==> config.mk <==
export PLATFORM = asap7
export DESIGN_NAME = clk_meas
export DESIGN_NICKNAME = d
export VERILOG_FILES = /design/src/rtl/clk_meas.sv
export SDC_FILE = /design/constraint.sdc
export NUM_CORES = 1
export LEC_CHECK = 0
export ABC_AREA = 1
export BUFFER_PORTS_ARGS = -buffer_cell BUFx3_ASAP7_75t_R
export CORE_ASPECT_RATIO = 0.7
export CORE_MARGIN = 1
export CORE_UTILIZATION = 25
export CORNER = WC
export CTS_BUF_LIST = BUFx4_ASAP7_75t_R BUFx8_ASAP7_75t_R BUFx16f_ASAP7_75t_R
export CTS_CLUSTER_DIAMETER = 20
export CTS_CLUSTER_SIZE = 28
export DETAILED_ROUTE_END_ITERATION = 10
export PLACE_DENSITY = 0.4
export SETUP_SLACK_MARGIN = 15.0
export SLEW_MARGIN = 20
export SYNTH_ARGS = -nofsm -noshare
export SYNTH_HDL_FRONTEND = slang
export SYNTH_SLANG_ARGS = --single-unit
export TNS_END_PERCENT = 10
==> constraint.sdc <==
# times in ps, capacitances in fF
create_clock -name clk_in -period 799 [get_ports clk_in]
set_input_delay 119.85 -clock clk_in [delete_from_list [all_inputs] [get_ports clk_in]]
set_output_delay 119.85 -clock clk_in [all_outputs]
set_load 10 [all_outputs]
==> src/rtl/clk_meas.sv <==
// Measures the period and high time of a slow asynchronous signal in clk_in cycles.
// Reports each complete rising-edge-to-rising-edge cycle; flags a sticky timeout when edges stop.
module clk_meas #(
    parameter int unsigned wide    = 24,
    parameter int unsigned max_cnt = 6_000_000
) (
    input  logic            clk_in,
    input  logic            rst,
    input  logic            en,
    input  logic            sig_in,
    output logic [wide-1:0] period,
    output logic [wide-1:0] high_time,
    output logic            valid,
    output logic            timeout,
    output logic            busy
);

    localparam logic [wide-1:0] cnt_max = wide'(max_cnt);
    localparam logic [wide-1:0] cnt_one = wide'(1);

    typedef enum logic [1:0] {
        IDLE = 2'd0,
        ARM  = 2'd1,
        MEAS = 2'd2
    } state_t;

    state_t          state;
    state_t          state_nxt;

    logic            sync_1;
    logic            sync_2;
    logic            sync_3;
    logic            rise_c;
    logic            at_max_c;

    logic [wide-1:0] per_cnt;
    logic [wide-1:0] hi_cnt;
    logic [wide-1:0] per_cnt_nxt;
    logic [wide-1:0] hi_cnt_nxt;
    logic [wide-1:0] period_nxt;
    logic [wide-1:0] high_time_nxt;
    logic            valid_nxt;
    logic            timeout_nxt;
    logic            busy_nxt;

    // Two-flop synchronizer plus a history flop for edge detection.
    always_ff @(posedge clk_in or posedge rst) begin
        if (rst) begin
            sync_1 <= 1'b0;
            sync_2 <= 1'b0;
            sync_3 <= 1'b0;
        end else begin
            sync_1 <= sig_in;
            sync_2 <= sync_1;
            sync_3 <= sync_2;
        end
    end

    assign rise_c   = sync_2 & ~sync_3;
    assign at_max_c = (per_cnt == cnt_max);

    // State register.
    always_ff @(posedge clk_in or posedge rst) begin
        if (rst) begin
            state <= IDLE;
        end else begin
            state <= state_nxt;
        end
    end

    // Next-state logic; dropping en always returns to IDLE.
    always_comb begin
        state_nxt = state;
        if (!en) begin
            state_nxt = IDLE;
        end else begin
            case (state)
                IDLE:    state_nxt = ARM;
                ARM:     if (rise_c) state_nxt = MEAS;
                MEAS:    if (!rise_c && at_max_c) state_nxt = ARM;
                default: state_nxt = IDLE;
            endcase
        end
    end

    // Counter and result update; a rise coinciding with the limit still reports.
    always_comb begin
        per_cnt_nxt   = per_cnt;
        hi_cnt_nxt    = hi_cnt;
        period_nxt    = period;
        high_time_nxt = high_time;
        valid_nxt     = 1'b0;
        timeout_nxt   = timeout;
        busy_nxt      = (state_nxt != IDLE);
        if (!en) begin
            per_cnt_nxt = '0;
            hi_cnt_nxt  = '0;
            timeout_nxt = 1'b0;
        end else begin
            case (state)
                ARM: begin
                    if (rise_c) begin
                        per_cnt_nxt = cnt_one;
                        hi_cnt_nxt  = cnt_one;
                    end else begin
                        per_cnt_nxt = '0;
                        hi_cnt_nxt  = '0;
                    end
                end
                MEAS: begin
                    if (rise_c) begin
                        period_nxt    = per_cnt;
                        high_time_nxt = hi_cnt;
                        valid_nxt     = 1'b1;
                        timeout_nxt   = 1'b0;
                        per_cnt_nxt   = cnt_one;
                        hi_cnt_nxt    = cnt_one;
                    end else if (at_max_c) begin
                        timeout_nxt = 1'b1;
                        per_cnt_nxt = '0;
                        hi_cnt_nxt  = '0;
                    end else begin
                        per_cnt_nxt = per_cnt + cnt_one;
                        hi_cnt_nxt  = hi_cnt + wide'(sync_2);
                    end
                end
                default: begin
                    per_cnt_nxt = '0;
                    hi_cnt_nxt  = '0;
                end
            endcase
        end
    end

    // Datapath and output registers.
    always_ff @(posedge clk_in or posedge rst) begin
        if (rst) begin
            per_cnt   <= '0;
            hi_cnt    <= '0;
            period    <= '0;
            high_time <= '0;
            valid     <= 1'b0;
            timeout   <= 1'b0;
            busy      <= 1'b0;
        end else begin
            per_cnt   <= per_cnt_nxt;
            hi_cnt    <= hi_cnt_nxt;
            period    <= period_nxt;
            high_time <= high_time_nxt;
            valid     <= valid_nxt;
            timeout   <= timeout_nxt;
            busy      <= busy_nxt;
        end
    end

endmodule
==> impl_results.md, run 1 <==
- Critical path fanouts, max: 51
- Core area: 318 sq um
- Maximum clock rate: 1910 MHz
- Most common cell after layout, fill and taps aside: INVx1
- Flop-to-flop setup slack: 276 ps
- Ant. Diodes: 0
- DRC: 0
- Synth Instances: 561
- Hold crit path type: input port to register
- Worst-Margin Slew: 234 ps
- Sequential cell area fraction in the yosys report: 48.9%
- Reg clk slew, reported paths: 27 ps
- R2r endpoint: period[13]
- DR vias/cell: 6.04
- GRT Total Usage: 5.04%
- Highest-count cells in the layout ignoring fill and taps: INVx1 (106), DFFASRHQNx1 (104), TIEHIx1 (104)
- Syn avg cell area: 0.144 sq um
- CTS max path bufs: 2
- CP peak stage delay: 112 ps
- FF+latch count, synth: 104
- Hold path start: sig_in
- Die footprint: 399 sq um
- Share of post-route cells with drive strength above 1: 20.9%
- DR pass1 iterations: 3
- Final Power: 0.285 mW
- Worst-path cell chain: INVx1 > AND3x1 > AND2x4 > BUFx5 > OA21x2
- TritonCTS clock tree: built
- DR iter-0 viols: 77
- Arr. time, crit path: 576 ps
- CTS buffer count: 9
- Leakage: 877 nW
- Element type at the critical path end: register
- Max Cap Viol: 0
- Hold depth: 1
- Starting density of the core: 25.4%
- I/O Pins: 55
- Setup slack after layout: 276 ps
- Setup TNS: 0 ps
- Synth cell types: 32
- Area grow syn2layout: 16.8%
- Dpl hpwl: 1.15 mm
- Vias in the first global route: 4684
- Grt total ovfl: 0
- Hold Vio Cnt, Final: 0
- Synthesized area: 80.6 sq um
- Setup CP Type: register to register
- Routed length per instance: 1.90 microns
- Post_cts resized: 0
- Reg2reg path depth: 5
- Crit path time final: 523 ps
- Post-CTS setup buffer count: 0
- Sequential Power Share: 39.0%
- Net Switching: 0.111 mW
- Final setup fails: 0
- Tcrit/Tclk final: 65.5%
- RSZ-0062 raised after global routing: false
- Logic pwr share: 32.4%
- Cts hold-fix bufs: 0
- RePlAce Congestion: 0.532
- Synth Warn #: 1
- Global-route wire length before repair: 2.51 mm
- Detail Route Antenna Nets: 0
- Fin nets: 721
- Post-Place Setup Slack: 270 ps
- Net Sw Frac: 39.1%
- Die Y: 17.0 microns
- Die Wd: 23.5 microns
- Largest net degree at the start of global routing: 63
- Routed wire length: 1.58 mm
- Clk sink count: 104
- CP max-delay cell: DFFASRHQNx1
- Power density over the cells: 3030 mW/mm^2
- Clk pwr share: 28.5%
- Root Buffer: BUFx8
- Slew headroom: 27.0%
- Power Internal: 0.173 mW
- Startpoint type of the worst setup path: register
- Port bufs: 54
- Clock Skews: 5.30 ps
- Max H-tree Level: 3
- Max-slew violations: 0
- Status: complete, no violations
- WHS Endpoint: sync_1
- Worst R2R Start: state[1]
- # rows: 55
- Vias: 5017
- Maximum vdd drop: 1.19 mV
- Critical Path RT: 852 ps
- Clock Latency Late Sink: 82 ps
==> per-layer routing <==
layer | vias up | routed length (microns) | global-route usage, %
M1 | 1911 | - | -
M2 | 2884 | 775 | 13.1
M3 | 183 | 667 | 8.55
M4 | 39 | 102 | 2.22
M5 | 0 | 35 | 1.03
M6 | 0 | 0 | 0
M7 | - | 0 | 0
==> synth_stat cells (all sizes together) <==
library cell	n	area [sq um]
AND2	15	1.37
AND3	40	4.67
AND4	1	0.102
AO21	45	3.94
AO32	1	0.117
AOI21	14	1.63
BUF	17	1.95
DFFASRHQN	104	39.4
INV	108	4.74
NAND2	71	6.79
NAND3	8	1.41
NOR2	89	8.49
NOR3	5	1.06
OA21	13	1.33
OAI21	9	1.05
OR2	4	0.350
OR3	5	0.437
OR4	2	0.204
TIEHI	1	0.0437
XOR2	9	1.46
==> logic make-up (layout without fill, tap and decap cells) <==
group	Yosys count	after routing	share of synthesized area, %
buf+inv	125	182	8.31
other cells	1	104	0.0543
simple gates	240	240	30.9
flops	104	104	48.9
xor+xnor	9	9	1.81
compound gates	82	82	10.0
==> sequential cells by signal, indices dropped and copies added (netlist names) <==
signal and flops:
busy 1, state 2, timeout 1, sync_3 1, hi_cnt 24, high_time 24
sync_2 1, sync_1 1, valid 1, period 24, per_cnt 24
==> worst max path at each step <==
stage	slack, ps	to	start
finish	276	period[13]	state[1]
global route	253	hi_cnt[14]	per_cnt[15]
CTS	257	period[13]	state[1]
detailed placement	270	period[12]	en
global placement	253	period[12]	en
floorplan	191	busy	rst
==> per-stage QoR <==
| stage | hold WS, ps | std cells | cell area (sq um) | util (%) |
|---|---|---|---|---|
| after floorplan | 67.2 | 664 | 85.1 | - |
| after global placement | 72.5 | 814 | 91.4 | 28.8 |
| after detailed placement | 73.3 | 816 | 91.8 | 28.9 |
| after CTS | 31.2 | 831 | 94.1 | 29.6 |
| after global routing | 27.6 | 831 | 94.1 | 29.6 |
| final | 36.0 | 831 | 94.1 | 29.6 |
==> worst max-delay path, delay by kind of cell, from the launching register on <==
kind                   cells  cell delay [ps]
AND/OR/NAND/NOR            2              166
buffers and inverters      2              141
AO/OA/AOI/OAI              1               55
flip-flops                 1              112
==> area by class of cell <==
class | instances | area, sq um
Timing Repair Buffer | 59 | 5.44
Fill cell | 1480 | 223
Sequential cell | 104 | 39.4
Tie cell | 104 | 4.55
Clock buffer | 13 | 2.13
Clock inverter | 2 | 0.175
Multi-Input combinational cell | 331 | 34.4
Tap cell | 110 | 3.21
Inverter | 108 | 4.78
==> power by group through the flow <==
stage / clock network [mW] / registers [mW] / logic, mW
after CTS: 0.0845 / 0.111 / 0.0933
after global routing: 0.0880 / 0.112 / 0.0959
after floorplan: 0 / 0.112 / 0.0720
final: 0.0812 / 0.111 / 0.0924
after global placement: 0 / 0.114 / 0.0928
after detailed placement: 0 / 0.114 / 0.0930
(Power assumes the default switching activity.)
==> run 2, diff against run 1 <==
- clock period: 799 -> 510 ps (I/O delays scaled with it)
==> run 2 against run 1 <==
Cell count increased by 1.4%. Maximum frequency increased by 14%. Sequential cell count unchanged. First-iteration DRC count decreased by 10%. Non-clock buffer count increased by 11. Combinational power increased by 56%. Sequential share of layout area decreased by 0.42 points. Setup slack got worse by 230 ps. Clock-buffer cell count unchanged. Global-route usage about the same. Critical path type unchanged. Largest cell class unchanged.
==> impl_results.md, run 2 (synthesis results as in run 1) <==
- Element type at the critical path end: register
- CP max-delay cell: DFFASRHQNx1
- Power Internal: 0.274 mW (+59%)
- Root Buffer: BUFx8
- Largest net degree at the start of global routing: 68 (+7.9%)
- CTS max path bufs: 2 (unchanged)
- Status: complete, no violations
- Area grow syn2layout: 18.0%
- Starting density of the core: 25.4% (unchanged)
- I/O Pins: 55 (unchanged)
- Area after DPL: 92.5 sq um (+0.76%)
- Max-slew violations: 0 (unchanged)
- DRC: 0 (unchanged)
- Routed length per instance: 1.87 microns (-1.6%)
- Hold crit path type: input port to register
- Post-Layout Inst Area: 95.1 sq um (+1.0%)
- Clk pwr share: 29.6% (+1.1 points)
- Post-Place Setup Slack: 49.1 ps (-221 ps)
- Critical Path RT: 558 ps (-294 ps)
- RSZ-0062 raised after global routing: false
- DR pass1 iterations: 2 (-1)
- Reg clk slew, reported paths: 26 ps (about the same)
- CP top delay family: simple AND/OR/NAND/NOR gates
- Dpl hpwl: 1.15 mm (+0.45%)
- Share of post-route cells with drive strength above 1: 22.2% (+1.3 points)
- WP buf/inv: 0 (-2)
- Setup TNS: 0 ps (unchanged)
- Max Cap Viol: 0 (unchanged)
- Hold_ws: 18.7 ps (-17.2 ps)
- Leakage: 902 nW (+2.9%)
- Worst-path cell chain: NOR2x2 > NAND2x2 > NOR2x2 > NAND2x2 > NOR2x2 > NAND2x1 > NOR2x1 > NOR3x1
- Maximum vdd drop: 1.94 mV (+63%)
- Die Wd: 23.5 microns (unchanged)
- Detail Route Antenna Nets: 0 (unchanged)
- GRT Total Usage: 5.06% (+0.027 points)
- Clock Latency Late Sink: 83 ps (about the same)
- Die footprint: 399 sq um (unchanged)
- Ant. Diodes: 0 (unchanged)
- Placed Instances: 826 (+1.2%)
- Final setup fails: 0 (unchanged)
- Highest-count cells in the layout ignoring fill and taps: INVx1 (106), DFFASRHQNx1 (104), TIEHIx1 (104)
- Fin nets: 732 (+1.5%)
- Global-route wire length before repair: 2.52 mm (+0.40%)
- Slew headroom: 26.8% (-0.17 points)
- Tcrit/Tclk final: 90.4% (+25 points)
- CTS buffer count: 9 (unchanged)
- Arr. time, crit path: 509 ps (-67 ps)
- Sequential Power Share: 38.4% (-0.6 points)
- Critical path fanouts, max: 7 (-86%)
- Final Power: 0.451 mW (+58%)
- Grt total ovfl: 0 (unchanged)
- Crit path time final: 461 ps (-62.3 ps)
- Clock Skews: 5.61 ps (+0.303 ps)
- Vias in the first global route: 4809 (+2.7%)
- Vias: 5024 (+0.14%)
- Setup slack after layout: 49.0 ps (-227 ps)
- Core area: 318 sq um (unchanged)
- CP peak stage delay: 120 ps (+8 ps)
- Power density over the cells: 4750 mW/mm^2 (+57%)
- Net Sw Frac: 39.0% (-0.076 points)
- Hold Vio Cnt, Final: 0 (unchanged)
- TritonCTS clock tree: built
- Port bufs: 54 (unchanged)
- Die Y: 17.0 microns (unchanged)
- DR iter-0 viols: 69 (-10%)
- Routed wire length: 1.58 mm (-0.19%)
- Post_cts resized: 0 (unchanged)
- Worst-Margin Slew: 234 ps (+0.546 ps)
- # rows: 55 (unchanged)
- Setup CP Type: register to register
- Maximum clock rate: 2170 MHz (+14%)
- RePlAce Congestion: 0.543 (+2.2%)
- Clk sink count: 104 (unchanged)
- Crit path top cell by count: NOR2x2
- Most common cell after layout, fill and taps aside: INVx1
- Net Switching: 0.176 mW (+58%)
- Fillers: 1492 (+0.81%)
- Final Instance Count excl. Fillers: 843 (+1.4%)
- Final core occ: 29.9% (+0.30 points)
- Startpoint type of the worst setup path: register
- Logic pwr share: 32.0% (-0.4 points)
- DR vias/cell: 5.96 (-1.3%)
- Max H-tree Level: 3 (unchanged)
## run 2: cell types whose count changed in the layout (fill, tap and decap cells not counted), sizes merged
cell	before	now
INV	110	111
BUF	72	83
## run 2: power by group through the flow
stage | Clock [mW] | Sequential [mW] | Combinational (mW)
after global routing | 0.144 | 0.175 | 0.150
after global placement | 0 | 0.177 | 0.145
final | 0.133 | 0.173 | 0.144
after detailed placement | 0 | 0.177 | 0.146
after CTS | 0.139 | 0.174 | 0.146
after floorplan | 0 | 0.176 | 0.112
## run 2: cell type report
| type | count | area (sq um) | share of cell area (%) |
|---|---|---|---|
| Clock inverter | 3 | 0.292 | 0.307 |
| Tie cell | 104 | 4.55 | 4.78 |
| Inverter | 108 | 4.80 | 5.05 |
| Multi-Input combinational cell | 331 | 34.4 | 36.2 |
| Clock buffer | 13 | 2.20 | 2.32 |
| Tap cell | 110 | 3.21 | 3.37 |
| Sequential cell | 104 | 39.4 | 41.5 |
| Timing Repair Buffer | 70 | 6.20 | 6.52 |
## run 2: path summary, 6_finish.rpt
path                                 start           to  slack [ps]  cells after the start
worst max-delay path            per_cnt[0]  per_cnt[23]          49                      8
worst min-delay path                sig_in       sync_1          19                      2
worst max register to register  per_cnt[0]  per_cnt[23]          49                      8
worst min register to register      sync_1       sync_2          70                      1
max in group asynchronous              rst   hi_cnt[17]         320                      3
min in group asynchronous              rst    period[3]          22                      2
## run 2: metal layers
layer | wire (microns) | global-route usage (%) | part of all wire (%)
M7 | 0 | 0 | 0
M6 | 0 | 0 | 0
M4 | 81 | 2.12 | 5.1
M5 | 36 | 1.20 | 2.3
M3 | 694 | 8.90 | 44
M2 | 764 | 12.7 | 48
## run 2: worst register-to-register path: stages, from the launching register on
cell and delay [ps]:
DFFASRHQNx1 120, NOR2x2 45, NAND2x2 43, NOR2x2 46, NAND2x2 38, NOR2x2 44, NAND2x1 45, NOR2x1 27
NOR3x1 20
## run 2: repair_timing
item | CTS | global route
hold buffers | 1 | 0
hold endpoints to repair | 1 | 0
setup buffers | 0 | 0
==> run 3, diff against run 2 <==
- GPL_TIMING_DRIVEN: not set -> 0
- MAX_ROUTING_LAYER: not set -> M5
==> run 3 against run 2 <==
Clock skew grew 0.11 ps. Global-route usage grew 2.1 points. Clock power shrank 7%. Setup slack lost 13 ps. Sequential power is essentially flat. Critical path depth grew 1. Clock-buffer cell count shrank 2. Critical path type unchanged. Critical endpoint is now per_cnt[10].
==> impl_results.md, run 3 (synthesis results as in run 1) <==
- Clk sink count: 104 (unchanged)
- Final Power: 0.444 mW (-1.5%)
- Clock Latency Late Sink: 83 ps (about the same)
- Fin nets: 737 (+0.68%)
- Clock Skews: 5.71 ps (+0.107 ps)
- Vias: 5047 (+0.46%)
- CTS max path bufs: 2 (unchanged)
- Leakage: 946 nW (+4.9%)
- Slew headroom: 64.8% (+38 points)
- Worst-Margin Slew: 113 ps (-122 ps)
- Setup TNS: 0 ps (unchanged)
- Most common cell after layout, fill and taps aside: INVx1
- Setup CP Type: register to register
- Max Cap Viol: 0 (unchanged)
- Port bufs: 54 (unchanged)
- Grt total ovfl: 0 (unchanged)
- Hold_ws: 6.14 ps (-12.6 ps)
- Tcrit/Tclk final: 92.9% (+2.5 points)
- Die Wd: 23.5 microns (unchanged)
- Root Buffer: BUFx8
- Die Y: 17.0 microns (unchanged)
- Die footprint: 399 sq um (unchanged)
- Maximum clock rate: 2110 MHz (-2.7%)
- GRT Total Usage: 7.14% (+2.1 points)
- Element type at the critical path end: register
- DR vias/cell: 5.95 (-0.13%)
- DR iter-0 viols: 128 (+86%)
- Post_cts resized: 0 (unchanged)
- Global-route wire length before repair: 2.67 mm (+5.9%)
- Share of post-route cells with drive strength above 1: 22.8% (+0.53 points)
- DRC: 0 (unchanged)
- DR pass1 iterations: 4 (+2)
- Dpl hpwl: 1.27 mm (+10%)
- Highest-count cells in the layout ignoring fill and taps: INVx1 (106), DFFASRHQNx1 (104), TIEHIx1 (104)
- Area grow syn2layout: 19.5%
- Post-Layout Inst Area: 96.3 sq um (+1.3%)
- Arr. time, crit path: 528 ps (+18 ps)
- Hold crit path type: input port to async pin
- Vias in the first global route: 4856 (+0.98%)
- RePlAce Congestion: 0.575 (+5.8%)
- Core area: 318 sq um (unchanged)
- Max-slew violations: 0 (unchanged)
- Maximum vdd drop: 1.48 mV (-24%)
- Area after DPL: 93.8 sq um (+1.4%)
- Starting density of the core: 25.4% (unchanged)
- Power density over the cells: 4610 mW/mm^2 (-2.8%)
- # rows: 55 (unchanged)
- Critical path fanouts, max: 10 (+3)
- Startpoint type of the worst setup path: register
- Detail Route Antenna Nets: 0 (unchanged)
- RSZ-0062 raised after global routing: false
- Reg clk slew, reported paths: 27 ps (about the same)
- Routed length per instance: 2.02 microns (+7.8%)
- Hold Vio Cnt, Final: 0 (unchanged)
- I/O Pins: 55 (unchanged)
- Routed wire length: 1.71 mm (+8.4%)
- Status: complete, no violations
- Flop-to-flop setup slack: 36 ps (-13 ps)
- Placed Instances: 830 (+0.48%)
- Largest net degree at the start of global routing: 42 (-38%)
- Ant. Diodes: 0 (unchanged)
- TritonCTS clock tree: built
- Critical Path RT: 564 ps (+6 ps)
- Final setup fails: 0 (unchanged)
- Crit path time final: 474 ps (+13.0 ps)
- Max H-tree Level: 3 (unchanged)
- CTS buffer count: 9 (unchanged)
- Final Instance Count excl. Fillers: 848 (+0.59%)
-- run 3: changes by cell type in the layout (fill, tap and decap cells not counted), sizes merged --
cell / change
INV: +2
BUF: +3
-- run 3: worst max-delay path, stage by stage, from the launching register on --
cell and delay, ps:
DFFASRHQNx1 120, AND2x2 51, NAND2x1 33, NOR2x1 30
NAND2x1 33, OAI21x1 32, NOR2x2 23, BUFx6f 39
BUFx12f 37, AND3x4 37
-- run 3: path summary, 6_finish.rpt --
kind                          endpoint  cells past startpoint       start
max                        per_cnt[10]                      9  per_cnt[4]
min                          period[3]                      2         rst
max reg2reg                per_cnt[10]                      9  per_cnt[4]
min reg2reg                     sync_2                      1      sync_1
max in group asynchronous    hi_cnt[0]                      4         rst
min in group clk_in             sync_1                      2      sig_in
-- run 3: stage by stage --
step / utilization (%) / worst slack (ps)
floorplan: - / 92.2
global placement: 29.3 / 21.9
detailed placement: 29.5 / 25.4
CTS: 30.3 / 23.0
global route: 30.3 / 19.0
finish: 30.3 / 36.0
-- run 3: repair_timing --
item,4_1_cts,5_1_grt
hold buffers,1,0
setup buffers,0,1
endpoints found under the setup margin,0,20
endpoints found under the hold margin,1,0
-- run 3: final cells by class --
cell class / instances / area [sq um]
Clock buffer: 11 / 1.85
Inverter: 108 / 4.81
Fill cell: 1503 / 221
Timing Repair Buffer: 58 / 5.70
Clock inverter: 5 / 0.379
Tie cell: 104 / 4.55
Multi-Input combinational cell: 331 / 34.4
Tap cell: 110 / 3.21
Sequential cell: 104 / 39.4
Buffer: 17 / 1.95
-- run 3: per-layer routing --
metal / vias up / routed length, microns / track usage (%)
M1: 1943 / - / -
M2: 2914 / 838 / 13.8
M3: 145 / 744 / 9.72
M4: 45 / 85 / 2.12
M5: 0 / 42 / 1.37
M6: 0 / 0 / -
M7: - / 0 / -
-- run 3: power by group --
part           total, mW  leakage [nW]  switching, mW  internal [mW]
Clock              0.124          40.3         0.0664         0.0580
Sequential         0.173           233         0.0118          0.161
Combinational      0.146           672         0.0993         0.0465
Total              0.444           946          0.177          0.266
